<file path="src/rtl/imm_gen_pipe.sv">
// RISC-V immediate generator with a 2-entry output FIFO and a saturating illegal-opcode counter.
// Decode happens on acceptance; the FIFO head is presented with a valid/ready handshake.
module imm_gen_pipe #(
  parameter int unsigned XLEN      = 32,
  parameter int unsigned ERR_CNT_W = 8
) (
  input  logic                 clk_i,
  input  logic                 rst_i,
  input  logic [31:0]          inst_i,
  input  logic                 valid_i,
  output logic                 ready_o,
  input  logic                 flush_i,
  output logic                 valid_o,
  input  logic                 ready_i,
  output logic [XLEN-1:0]      imm_o,
  output logic [2:0]           fmt_o,
  output logic                 illegal_o,
  output logic [ERR_CNT_W-1:0] err_cnt_o
);

  localparam logic [2:0] FmtR   = 3'd0;
  localparam logic [2:0] FmtI   = 3'd1;
  localparam logic [2:0] FmtS   = 3'd2;
  localparam logic [2:0] FmtB   = 3'd3;
  localparam logic [2:0] FmtU   = 3'd4;
  localparam logic [2:0] FmtJ   = 3'd5;
  localparam logic [2:0] FmtIll = 3'd7;

  localparam logic [ERR_CNT_W-1:0] ErrMax = {ERR_CNT_W{1'b1}};

  typedef struct packed {
    logic [XLEN-1:0] imm;
    logic [2:0]      fmt;
    logic            illegal;
  } entry_t;

  entry_t                 mem_q [2];
  entry_t                 dec;
  entry_t                 head;
  logic                   rd_ptr_q;
  logic                   wr_ptr;
  logic [1:0]             count_q;
  logic [ERR_CNT_W-1:0]   err_cnt_q;
  logic [31:0]            imm32;
  logic                   sgn;
  logic                   push;
  logic                   pop;

  assign sgn = inst_i[31];

  always_comb begin
    imm32       = '0;
    dec.fmt     = FmtIll;
    dec.illegal = 1'b0;
    unique case (inst_i[6:0])
      7'b0110011: dec.fmt = FmtR;
      7'b0010011, 7'b0000011, 7'b1100111: begin
        dec.fmt = FmtI;
        imm32   = {{20{sgn}}, inst_i[31:20]};
      end
      7'b0100011: begin
        dec.fmt = FmtS;
        imm32   = {{20{sgn}}, inst_i[31:25], inst_i[11:7]};
      end
      7'b1100011: begin
        dec.fmt = FmtB;
        imm32   = {{19{sgn}}, sgn, inst_i[7], inst_i[30:25], inst_i[11:8], 1'b0};
      end
      7'b0110111, 7'b0010111: begin
        dec.fmt = FmtU;
        imm32   = {inst_i[31:12], 12'b0};
      end
      7'b1101111: begin
        dec.fmt = FmtJ;
        imm32   = {{11{sgn}}, sgn, inst_i[19:12], inst_i[20], inst_i[30:21], 1'b0};
      end
      default: dec.illegal = 1'b1;
    endcase
    // Every format's 32-bit immediate already carries inst[31] in its MSB.
    dec.imm = XLEN'(signed'(imm32));
  end

  assign ready_o = (count_q < 2'd2) && !rst_i;
  assign valid_o = (count_q != 2'd0);
  assign push    = valid_i && ready_o && !flush_i;
  assign pop     = valid_o && ready_i;
  assign wr_ptr  = rd_ptr_q ^ count_q[0];
  assign head    = mem_q[rd_ptr_q];

  always_ff @(posedge clk_i) begin
    if (push) begin
      mem_q[wr_ptr] <= dec;
    end
  end

  always_ff @(posedge clk_i) begin
    if (rst_i) begin
      count_q   <= 2'd0;
      rd_ptr_q  <= 1'b0;
      err_cnt_q <= '0;
    end else if (flush_i) begin
      count_q  <= 2'd0;
      rd_ptr_q <= 1'b0;
    end else begin
      count_q <= count_q + 2'(push) - 2'(pop);
      if (pop) begin
        rd_ptr_q <= ~rd_ptr_q;
      end
      if (push && dec.illegal && (err_cnt_q != ErrMax)) begin
        err_cnt_q <= err_cnt_q + 1'b1;
      end
    end
  end

  assign imm_o     = valid_o ? head.imm : '0;
  assign fmt_o     = valid_o ? head.fmt : 3'd0;
  assign illegal_o = valid_o ? head.illegal : 1'b0;
  assign err_cnt_o = err_cnt_q;

endmodule

</file>
<file path="config.mk">
export PLATFORM = ihp-sg13g2
export DESIGN_NAME = imm_gen_pipe
export DESIGN_NICKNAME = d
export VERILOG_FILES = /design/src/rtl/imm_gen_pipe.sv
export SDC_FILE = /design/constraint.sdc
export NUM_CORES = 1
export LEC_CHECK = 0
export ABC_AREA = 1
export BUFFER_PORTS_ARGS = -buffer_cell sg13g2_buf_2
export CAP_MARGIN = 20
export CORE_MARGIN = 22
export CORE_UTILIZATION = 56
export DETAILED_ROUTE_END_ITERATION = 10
export MAX_ROUTING_LAYER = Metal4
export PLACE_DENSITY = 0.81
export SLEW_MARGIN = 20
export SYNTH_ARGS = -nofsm -noshare
export SYNTH_HDL_FRONTEND = slang
export SYNTH_SLANG_ARGS = --single-unit
</file>
<file path="constraint.sdc">
create_clock -name clk_i -period 1.29 [get_ports clk_i]
set_input_delay 0.1935 -clock clk_i [delete_from_list [all_inputs] [get_ports clk_i]]
set_output_delay 0.1935 -clock clk_i [all_outputs]
set_load 0.03 [all_outputs]
</file>
==> impl_metrics.tcl, run 1 <==
set metrics [dict create \
    power_density_nw_per_um2 599.3 \
    place.gp.congestion 0.6311 \
    internal_power_uw 5118 \
    hold_violations 0 \
    tap_cells 0 \
    antenna_found_initial 0 \
    post-route-min-period_ns 1.285 \
    max_freq_mhz 778.4 \
    nets 805 \
    critPathRequiredTime_ns 1.10 \
    num_rows 31 \
    p_total_uw 6223 \
    drv_fanout 1 \
    status "complete, but fails checks" \
    switching_share_pct 17.76 \
    cp_slowest_cell "dfrbpq_2" \
    yosysSeqAreaShare_pct 51.83 \
    ant_nets 0 \
    seq_power_share_pct 65.2 \
    viasPerCell 5.290 \
    hold_path.class "in2reg" \
    cts_sinks 84 \
    crit_arrival_ns 1.09 \
    path_clk_slew_ns 0.04 \
    first_iter_violations 316 \
    comb_power_share_pct 8.1 \
    die_x_um 163.1 \
    grt_use_total_pct 11.92 \
    netlist_top_cells_area "dfrbpq_1 52%, a21oi_1 11%, nand2_1 8.6%" \
    cts_made_buffers 17 \
    r2r_slack_ns 0.08 \
    grt-ovfl-total 0 \
    synth_top_cell_area_share_pct 51.83 \
    numPortBuffers 82 \
    synth_top_cell_by_area "dfrbpq_1" \
    ctsHtreeMaxLevel 4 \
    clockRootBuffer "buf_4" \
    drive_gt1_share_pct 21.34 \
    maxCapViolCount 0 \
    cts_hold_repair.buffers 0 \
    syn_avg_cell_area_um2 14.52 \
    syn-instance-count 547 \
    routedWlPerCell_um 21.54 \
    rsz0062_at_grt "true" \
    grt_start_max_net_pins 17 \
    worst_pin_slew_ns 0.1976 \
    nFillCells 613 \
    cts_tree "done" \
    yosys_warnings 1 \
    die-height_um 163.1 \
    worst_setup_path_end_kind "output port" \
    worstSetupPathType "reg2out" \
    clk_latency_ns 0.34 \
    register_area_um2 4122 \
    diodes 0 \
    start_kind "flip-flop" \
    tns_ns 0 \
    grt_pass1_wl_um 25790 \
    ioPinCount 83 \
    area_delta_synth_final_pct 30.78 \
    dr.pass1.iters 4 \
    pwr-share-clk_pct 26.7 \
    dp_hpwl_um 13050 \
    p_leak_uw 0.2933 \
    relSlewSlack_pct 92.12 \
    path_cells "nor2_2, inv_4, buf_16, buf_16, o21ai_1, a21oi_1, buf_2" \
    setup_violations 0 \
    clk_path_buf_depth 2 \
    max_stage_delay_ns 0.19 \
    synth-main-ff-cell "dfrbpq_1" \
    syn_area_um2 7940 \
    drt-total-wl_um 16760 \
    critPathBufInv 4 \
    synth_common_cells "94 x a21oi_1, 94 x nand2_1, 84 x dfrbpq_1" \
    ys_ff_latch 84 \
    grt_pass1_vias 4017 \
    remaining_drc_errors 0 \
    final_core_util_pct 74.74 \
    num_vias 4116 \
    multi_input_area_um2 3117 \
    start_util_pct 57.15 \
    fin_skew_ns 0.01124 \
    cp_top_family "buffers and inverters" \
    path_max_fanout 8 \
    core_um2 13890 \
    timing.final.crit_share_pct 99.59 \
    switching_power_uw 1105 \
    violations "fanout limit" \
    dieArea_um2 26590 \
    crit_top_cell "buf_16" \
    drv_slew 0 \
    vdd_drop_max_mv 10.32 \
    synth_cell_types 29 \
]
==> per-layer routing <==
metal / global-route usage, % / wire length, µm / vias up
Metal2: 23.91 / 9490 / 1787
Metal1: - / - / 2191
Metal5: - / 0 / -
Metal3: 11.76 / 6500 / 138
Metal4: 0.1386 / 764 / 0
==> state kept, by name (all words and copies together) (netlist names), named ones only <==
register and count:
count_q 2, err_cnt_o 8, mem_q 72, rd_ptr_q 1
==> layout make-up <==
class | instances | area share, %
Tie cell | 84 | 5.871
Clock buffer | 17 | 3.774
Timing Repair Buffer | 151 | 15.94
Multi-Input combinational cell | 358 | 30.02
Sequential cell | 84 | 39.70
Inverter | 72 | 4.071
Clock inverter | 12 | 0.6290
==> layout by cell type, fill, tap and decap left out <==
master and count:
nand2_1 94, a21oi_1 91, buf_2 91, tiehi 84
dfrbpq_1 80, inv_1 75, nor2_1 63, o21ai_1 52
buf_1 33, buf_8 31, nand3_1 14, buf_4 11
inv_2 7, xnor2_1 6, nand2_2 5, nor3_1 5
a21oi_2 4, nor3_2 4, a22oi_1 4, dfrbpq_2 4
nor2_2 3, nor2b_1 3, a221oi_1 2, xor2_1 2
mux2_1 2, buf_16 2, inv_4 1, inv_8 1
nand2b_2 1, nand2b_1 1, nor2b_2 1, and2_1 1
==> cells by family (layout without fill, tap and decap cells) <==
logic type	Yosys count	count (layout)	share of synthesized area [%]
simple gates	195	195	19.31
compound gates	153	153	17.78
buf+inv	104	252	9.072
flops	84	84	51.83
xor+xnor	8	8	1.463
mux	2	2	0.4570
other cells	1	84	0.09141
==> power by group through the flow <==
stage               clock network, µW  registers [µW]  logic, µW
finish                           1660            4060        507
global route                     1800            4080        574
CTS                              1680            4060        487
detailed placement                  0            4090        477
global placement                    0            4080        454
floorplan                           0            4060        326
==> worst paths after layout <==
kind | end | start | depth (start not counted)
hold / removal | mem_q[1][13] | inst_i[29] | 3
setup reg to reg | mem_q[0][17] | count_q[1] | 8
setup / recovery | imm_o[24] | count_q[0] | 7
hold reg to reg | mem_q[0][32] | mem_q[0][32] | 2
==> tightest hold or removal path, stage by stage <==
cell,delay (ns)
buf_2,0.06
nand2_1,0.05
a21oi_1,0.05
==> through the flow <==
stage               worst slack [ns]  cell area, µm²  hold WS [ns]  instances
detailed placement          -0.01110            9591        0.2855        736
CTS                        -0.001870           10170       0.03567        768
finish                      0.005337           10380       0.04449        778
global route                 -0.1010           10380      0.007205        778
global placement             0.05312            9591        0.2820        736
floorplan                     0.1333            8542        0.2704        630
==> what timing repair did <==
item | CTS | global route
pin swaps | 3 | 8
resized for setup | 22 | 22
endpoints found under the setup margin | 37 | 47
setup buffers | 3 | 10
(Power assumes the default switching activity.)
==> run 2: changes to the inputs <==
--- a/config.mk
+++ b/config.mk
@@ -8,8 +8,10 @@
 export ABC_AREA = 1
 export BUFFER_PORTS_ARGS = -buffer_cell sg13g2_buf_2
 export CAP_MARGIN = 20
+export CORE_ASPECT_RATIO = 1.2
 export CORE_MARGIN = 22
 export CORE_UTILIZATION = 56
+export CTS_CLUSTER_SIZE = 5
 export DETAILED_ROUTE_END_ITERATION = 10
 export MAX_ROUTING_LAYER = Metal4
 export PLACE_DENSITY = 0.81
==> run 2 against run 1 <==
The flow finishes with violations (fanout limit, setup timing). Critical path depth fell by 2. Register-to-register slack worse by 0.03 ns. First-iteration DRC count decreased by 28%. Sequential power barely moved. Routed wire length is 6.5% higher. Total power grew 1.0%. Non-clock buffer count is 25 higher. Worst hold slack better by 0.019 ns. Utilization up 3.6 points. Die area up 0.16%. Maximum frequency fell by 2.3%. Worst setup slack worse by 0.030 ns.
==> impl_metrics.tcl, run 2 (same netlist as run 1, synthesis figures left out) <==
set metrics [dict create \
    tns_ns -0.03386 \
    grt_pass1_vias 4237 \
    dr.pass1.iters 5 \
    remaining_drc_errors 0 \
    register_area_um2 4122 \
    routedWlPerCell_um 22.22 \
    ioPinCount 83 \
    p_leak_uw 0.2721 \
    start_kind "flip-flop" \
    relSlewSlack_pct 92.38 \
    timing.final.crit_share_pct 101.9 \
    grt-ovfl-total 0 \
    largest_reg_flops 72 \
    worstSetupPathType "reg2out" \
    die-height_um 174.4 \
    final_area_um2 10930 \
    drive_gt1_share_pct 22.91 \
    dp_hpwl_um 13170 \
    tap_cells 0 \
    drv_slew 0 \
    max_freq_mhz 760.4 \
    final_cell_mix "94 x nand2_1, 84 x tiehi, 83 x a21oi_1, 83 x buf_2, 80 x dfrbpq_1" \
    crit_arrival_ns 1.12 \
    status "complete, but fails checks" \
    worst_hold_slack_ns 0.06391 \
    cts_sinks 84 \
    worst_slack_ns -0.02513 \
    ctsHtreeMaxLevel 4 \
    num_vias 4319 \
    min_from "inst_i[27]" \
    hold_path_end "mem_q[0][11]" \
    multi_input_area_um2 3168 \
    worst_pin_slew_ns 0.1911 \
    violations "fanout limit, setup timing" \
    rr_worst_depth 9 \
    dieArea_um2 26640 \
    grt_use_total_pct 12.37 \
    critPathRequiredTime_ns 1.10 \
    cts_hold_repair.buffers 0 \
    die_x_um 152.7 \
    rr_startpoint "count_q[1]" \
    drv_fanout 1 \
    largest-register "mem_q" \
    antenna_found_initial 0 \
    cts_tree "done" \
    worst_setup_path_end_kind "output port" \
    viasPerCell 5.379 \
    power_density_nw_per_um2 575.2 \
    start_util_pct 56.95 \
    nFillCells 586 \
    post-route-min-period_ns 1.315 \
    holdPathStages 3 \
    clk_path_buf_depth 2 \
    num_rows 34 \
    fin_cells 803 \
    hold_path.class "in2reg" \
    path_max_fanout 7 \
    core_um2 13940 \
    path_clk_slew_ns 0.04 \
    grt_start_max_net_pins 17 \
    rsz0062_at_grt "true" \
    place.gp.congestion 0.6895 \
    nets 830 \
    clockRootBuffer "buf_4" \
    drt-total-wl_um 17850 \
    setup_violations 2 \
    r2r_slack_ns 0.05 \
    numPortBuffers 82 \
    clk_latency_ns 0.33 \
    hold_violations 0 \
    maxCapViolCount 0 \
    cts_made_buffers 17 \
    first_iter_violations 227 \
    vdd_drop_max_mv 20.20 \
    dp_cells 742 \
    diodes 0 \
    r2r_end "mem_q[0][18]" \
    final_common_cell "nand2_1" \
    dpl_cell_area_um2 9582 \
    ant_nets 0 \
    area_delta_synth_final_pct 37.64 \
    fin_skew_ns 0.004402 \
    grt_pass1_wl_um 26980 \
]
==> run 2: changes by cell type in the layout (fill, tap and decap cells not counted) <==
cell	change
a21oi_1	-8
a21oi_2	+8
buf_1	+18
buf_16	+2
buf_2	-8
buf_4	-4
buf_8	+17
inv_1	-1
inv_2	+1
nor2_1	-2
nor2_2	+2
==> run 2: area by class of cell <==
class	instances	area share, %
clock inverters	12	0.5977
flip-flops and latches	84	37.72
inverters	72	3.885
multi-input cells	358	28.99
tie cells	84	5.579
repair buffers	176	19.64
clock buffers	17	3.586
==> run 2: repair_timing <==
item / CTS / global route
setup buffers: 13 / 19
hold endpoints to repair: 0 / 0
setup endpoints to repair: 38 / 53
gates cloned: 0 / 0
resized for setup: 55 / 42
pin swaps: 9 / 27
==> run 2: metrics by stage <==
stage	setup WS (ns)	util (%)	total power, µW
CTS	-0.04680	75.05	6262
global route	-0.1028	78.38	6502
detailed placement	0.006339	68.73	4577
global placement	0.01860	68.73	4537
floorplan	0.1333	-	4383
finish	-0.02513	78.38	6286
==> run 2: metal layers <==
metal | vias up | GRT usage (%) | routed length, µm
Metal1 | 2244 | - | -
Metal2 | 1945 | 24.24 | 10100
Metal3 | 130 | 12.51 | 6921
Metal4 | 0 | 0.3099 | 824
Metal5 | - | - | 0
==> run 2: how the worst max path moves through the flow <==
| stage | startpoint | end | slack [ns] |
|---|---|---|---|
| 2_1_floorplan | err_cnt_o[0] | err_cnt_o[0] | 0.13 |
| 3_3_place_gp | inst_i[6] | err_cnt_o[1] | 0.02 |
| 3_5_place_dp | rst_i | mem_q[0][18] | 0.006 |
| 4_1_cts | flip-flop | imm_o[8] | -0.05 |
| 5_1_grt | flip-flop | imm_o[0] | -0.10 |
| 6_report | flip-flop | imm_o[0] | -0.03 |
==> run 2: critical path, stage by stage, from the launching register on <==
cell and delay, ns:
dfrbpq_2 0.28, buf_8 0.13, buf_8 0.07, nor2_2 0.03, a221oi_1 0.11, buf_2 0.16
==> run 2: where the power goes <==
part           internal, µW  switching, µW
registers              3940            125
logic                   228            319
clock network           963            707
total                  5130           1150
==> run 3: changes to the inputs <==
--- a/config.mk
+++ b/config.mk
@@ -5,16 +5,15 @@
 export SDC_FILE = /design/constraint.sdc
 export NUM_CORES = 1
 export LEC_CHECK = 0
-export ABC_AREA = 1
 export BUFFER_PORTS_ARGS = -buffer_cell sg13g2_buf_2
 export CAP_MARGIN = 20
 export CORE_ASPECT_RATIO = 1.2
 export CORE_MARGIN = 22
-export CORE_UTILIZATION = 56
+export CORE_UTILIZATION = 57
 export CTS_CLUSTER_SIZE = 5
 export DETAILED_ROUTE_END_ITERATION = 10
 export MAX_ROUTING_LAYER = Metal4
-export PLACE_DENSITY = 0.81
+export PLACE_DENSITY = 0.83
 export SLEW_MARGIN = 20
 export SYNTH_ARGS = -nofsm -noshare
 export SYNTH_HDL_FRONTEND = slang
==> run 3 against run 2 <==
The run ends with fanout limit unresolved. Area after synthesis increased by 1.3%. Cell count fell by 8.6%. Highest routed layer unchanged. Clock-buffer cell count unchanged. Largest power group unchanged. Largest cell class unchanged.
==> impl_metrics.tcl, run 3 <==
set metrics [dict create \
    status "complete, but fails checks" \
    violations "fanout limit" \
    cts_tree "done" \
    viasPerCell 5.514 \
    cts_made_buffers 17 \
    clockRootBuffer "buf_4" \
    maxCapViolCount 0 \
    synth-main-ff-cell "dfrbpq_1" \
    synth_common_cells "90 x nand2_1, 84 x dfrbpq_1, 55 x inv_1" \
    relSlewSlack_pct 87.95 \
    synth_most_common_cell "nand2_1" \
    vdd_drop_max_mv 16.17 \
    largest-register "mem_q" \
    num_rows 34 \
    path_max_fanout 7 \
    cts_hold_repair.buffers 0 \
    yosysSeqAreaShare_pct 51.19 \
    timing.final.crit_share_pct 99.72 \
    start_util_pct 57.92 \
    fin_skew_ns 0.004993 \
    final_cell_mix "87 x nand2_1, 84 x tiehi, 81 x dfrbpq_1, 78 x buf_2, 67 x inv_1" \
    grt_pass1_vias 4164 \
    largest_reg_flops 72 \
    area_delta_synth_final_pct 30.76 \
    antenna_found_initial 0 \
    remaining_drc_errors 0 \
    ant_nets 0 \
    nets 761 \
    ioPinCount 83 \
    routedWlPerCell_um 23.57 \
    multi_input_area_um2 3364 \
    use_metal2_pct 22.81 \
    crit_arrival_ns 1.09 \
    register_area_um2 4121 \
    die-height_um 174.1 \
    netlist_top_cells_area "dfrbpq_1 51%, nand2_1 8.1%, a22oi_1 5.7%" \
    dp_hpwl_um 13430 \
    hold_violations 0 \
    grt_use_metal4_pct 0.08609 \
    grt_use_total_pct 12.26 \
    num_vias 4047 \
    start_kind "flip-flop" \
    drt-total-wl_um 17300 \
    grt_pass1_wl_um 26680 \
    dieArea_um2 26530 \
    yosys_warnings 1 \
    cts_sinks 84 \
    ctsHtreeMaxLevel 4 \
    numPortBuffers 82 \
    rsz0062_at_grt "true" \
    synth_top_cell_by_area "dfrbpq_1" \
    worstSetupPathType "reg2out" \
    drv_slew 0 \
    dr.pass1.iters 4 \
    tns_ns 0 \
    diodes 0 \
    setup_violations 0 \
    grt-ovfl-total 0 \
    busiest_layer "Metal2" \
    path_clk_slew_ns 0.03 \
    p_leak_uw 0.2909 \
    final_common_cell "nand2_1" \
    worst_setup_path_end_kind "output port" \
    nFillCells 585 \
    die_x_um 152.4 \
    ys_ff_latch 84 \
    synth_cell_types 36 \
    syn_area_um2 8040 \
    worst_pin_slew_ns 0.3022 \
    use_metal3_pct 13.48 \
    core_um2 13880 \
    synth_top_cell_area_share_pct 51.19 \
    clk_path_buf_depth 2 \
    power_density_nw_per_um2 622.8 \
    syn-instance-count 514 \
    drv_fanout 1 \
    grt_start_max_net_pins 17 \
    p_total_uw 6547 \
    max_freq_mhz 777.4 \
    post-route-min-period_ns 1.286 \
    drive_gt1_share_pct 22.75 \
    clk_latency_ns 0.34 \
    tap_cells 0 \
    hold_path.class "in2reg" \
    first_iter_violations 271 \
    syn_avg_cell_area_um2 15.64 \
    place.gp.congestion 0.6817 \
    critPathRequiredTime_ns 1.10 \
]
## run 3: worst paths after layout
check / start / end / slack [ns] / cells after the start
worst max-delay path: flip-flop / imm_o[5] / 0.004 / 5
worst min-delay path: inst_i[17] / mem_q[1][21] / 0.04 / 3
worst max register to register: count_q[1] / mem_q[0][30] / 0.12 / 7
worst min register to register: mem_q[0][14] / mem_q[0][14] / 0.29 / 2
## run 3: routing by layer
| layer | wire length (µm) | part of all wire [%] |
|---|---|---|
| Metal5 | 0 | 0 |
| Metal4 | 781 | 4.5 |
| Metal3 | 7392 | 43 |
| Metal2 | 9128 | 53 |
## run 3: worst max-delay path, cell delays in order (launching register included)
cell,delay (ns)
dfrbpq_2,0.22
buf_8,0.10
buf_2,0.09
nand2b_1,0.09
a21oi_1,0.11
buf_2,0.15
## run 3: layout make-up
class	count	area share (%)
multi-input cells	340	32.00
clock inverters	12	0.6213
flip-flops and latches	84	39.20
clock buffers	17	3.728
tie cells	84	5.799
inverters	55	2.848
repair buffers	142	15.81
## run 3: cell families after synthesis
logic type      Yosys count  synth area share (%)
compound gates          131                 16.21
xor+xnor                  4                0.7223
other cells               1               0.09029
buf+inv                  89                 8.284
flops                    84                 51.19
mux                      15                 3.408
simple gates            190                 20.09
## run 3: stage by stage
stage | cells | utilization [%] | setup WS, ns | cell area [µm²] | hold WS [ns]
3_3_place_gp | 694 | 68.22 | 0.07859 | 9469 | 0.2743
6_report | 734 | 75.74 | 0.003623 | 10510 | 0.04164
3_5_place_dp | 694 | 68.22 | -0.02229 | 9469 | 0.2767
5_1_grt | 734 | 75.74 | -0.07353 | 10510 | 0.01960
4_1_cts | 725 | 72.38 | 0.001638 | 10050 | 0.02967
2_1_floorplan | 597 | - | 0.1595 | 8642 | 0.2627
## run 3: power by group
group	internal [µW]	switching (µW)
logic	320	399
clock network	963	692
registers	4030	147
## run 3: timing repair
item	in CTS	in global routing
gates cloned	0	0
setup endpoints to repair	34	37
pin swaps	3	13
gates resized for setup	23	61
hold endpoints to repair	0	0
setup buffers	2	9
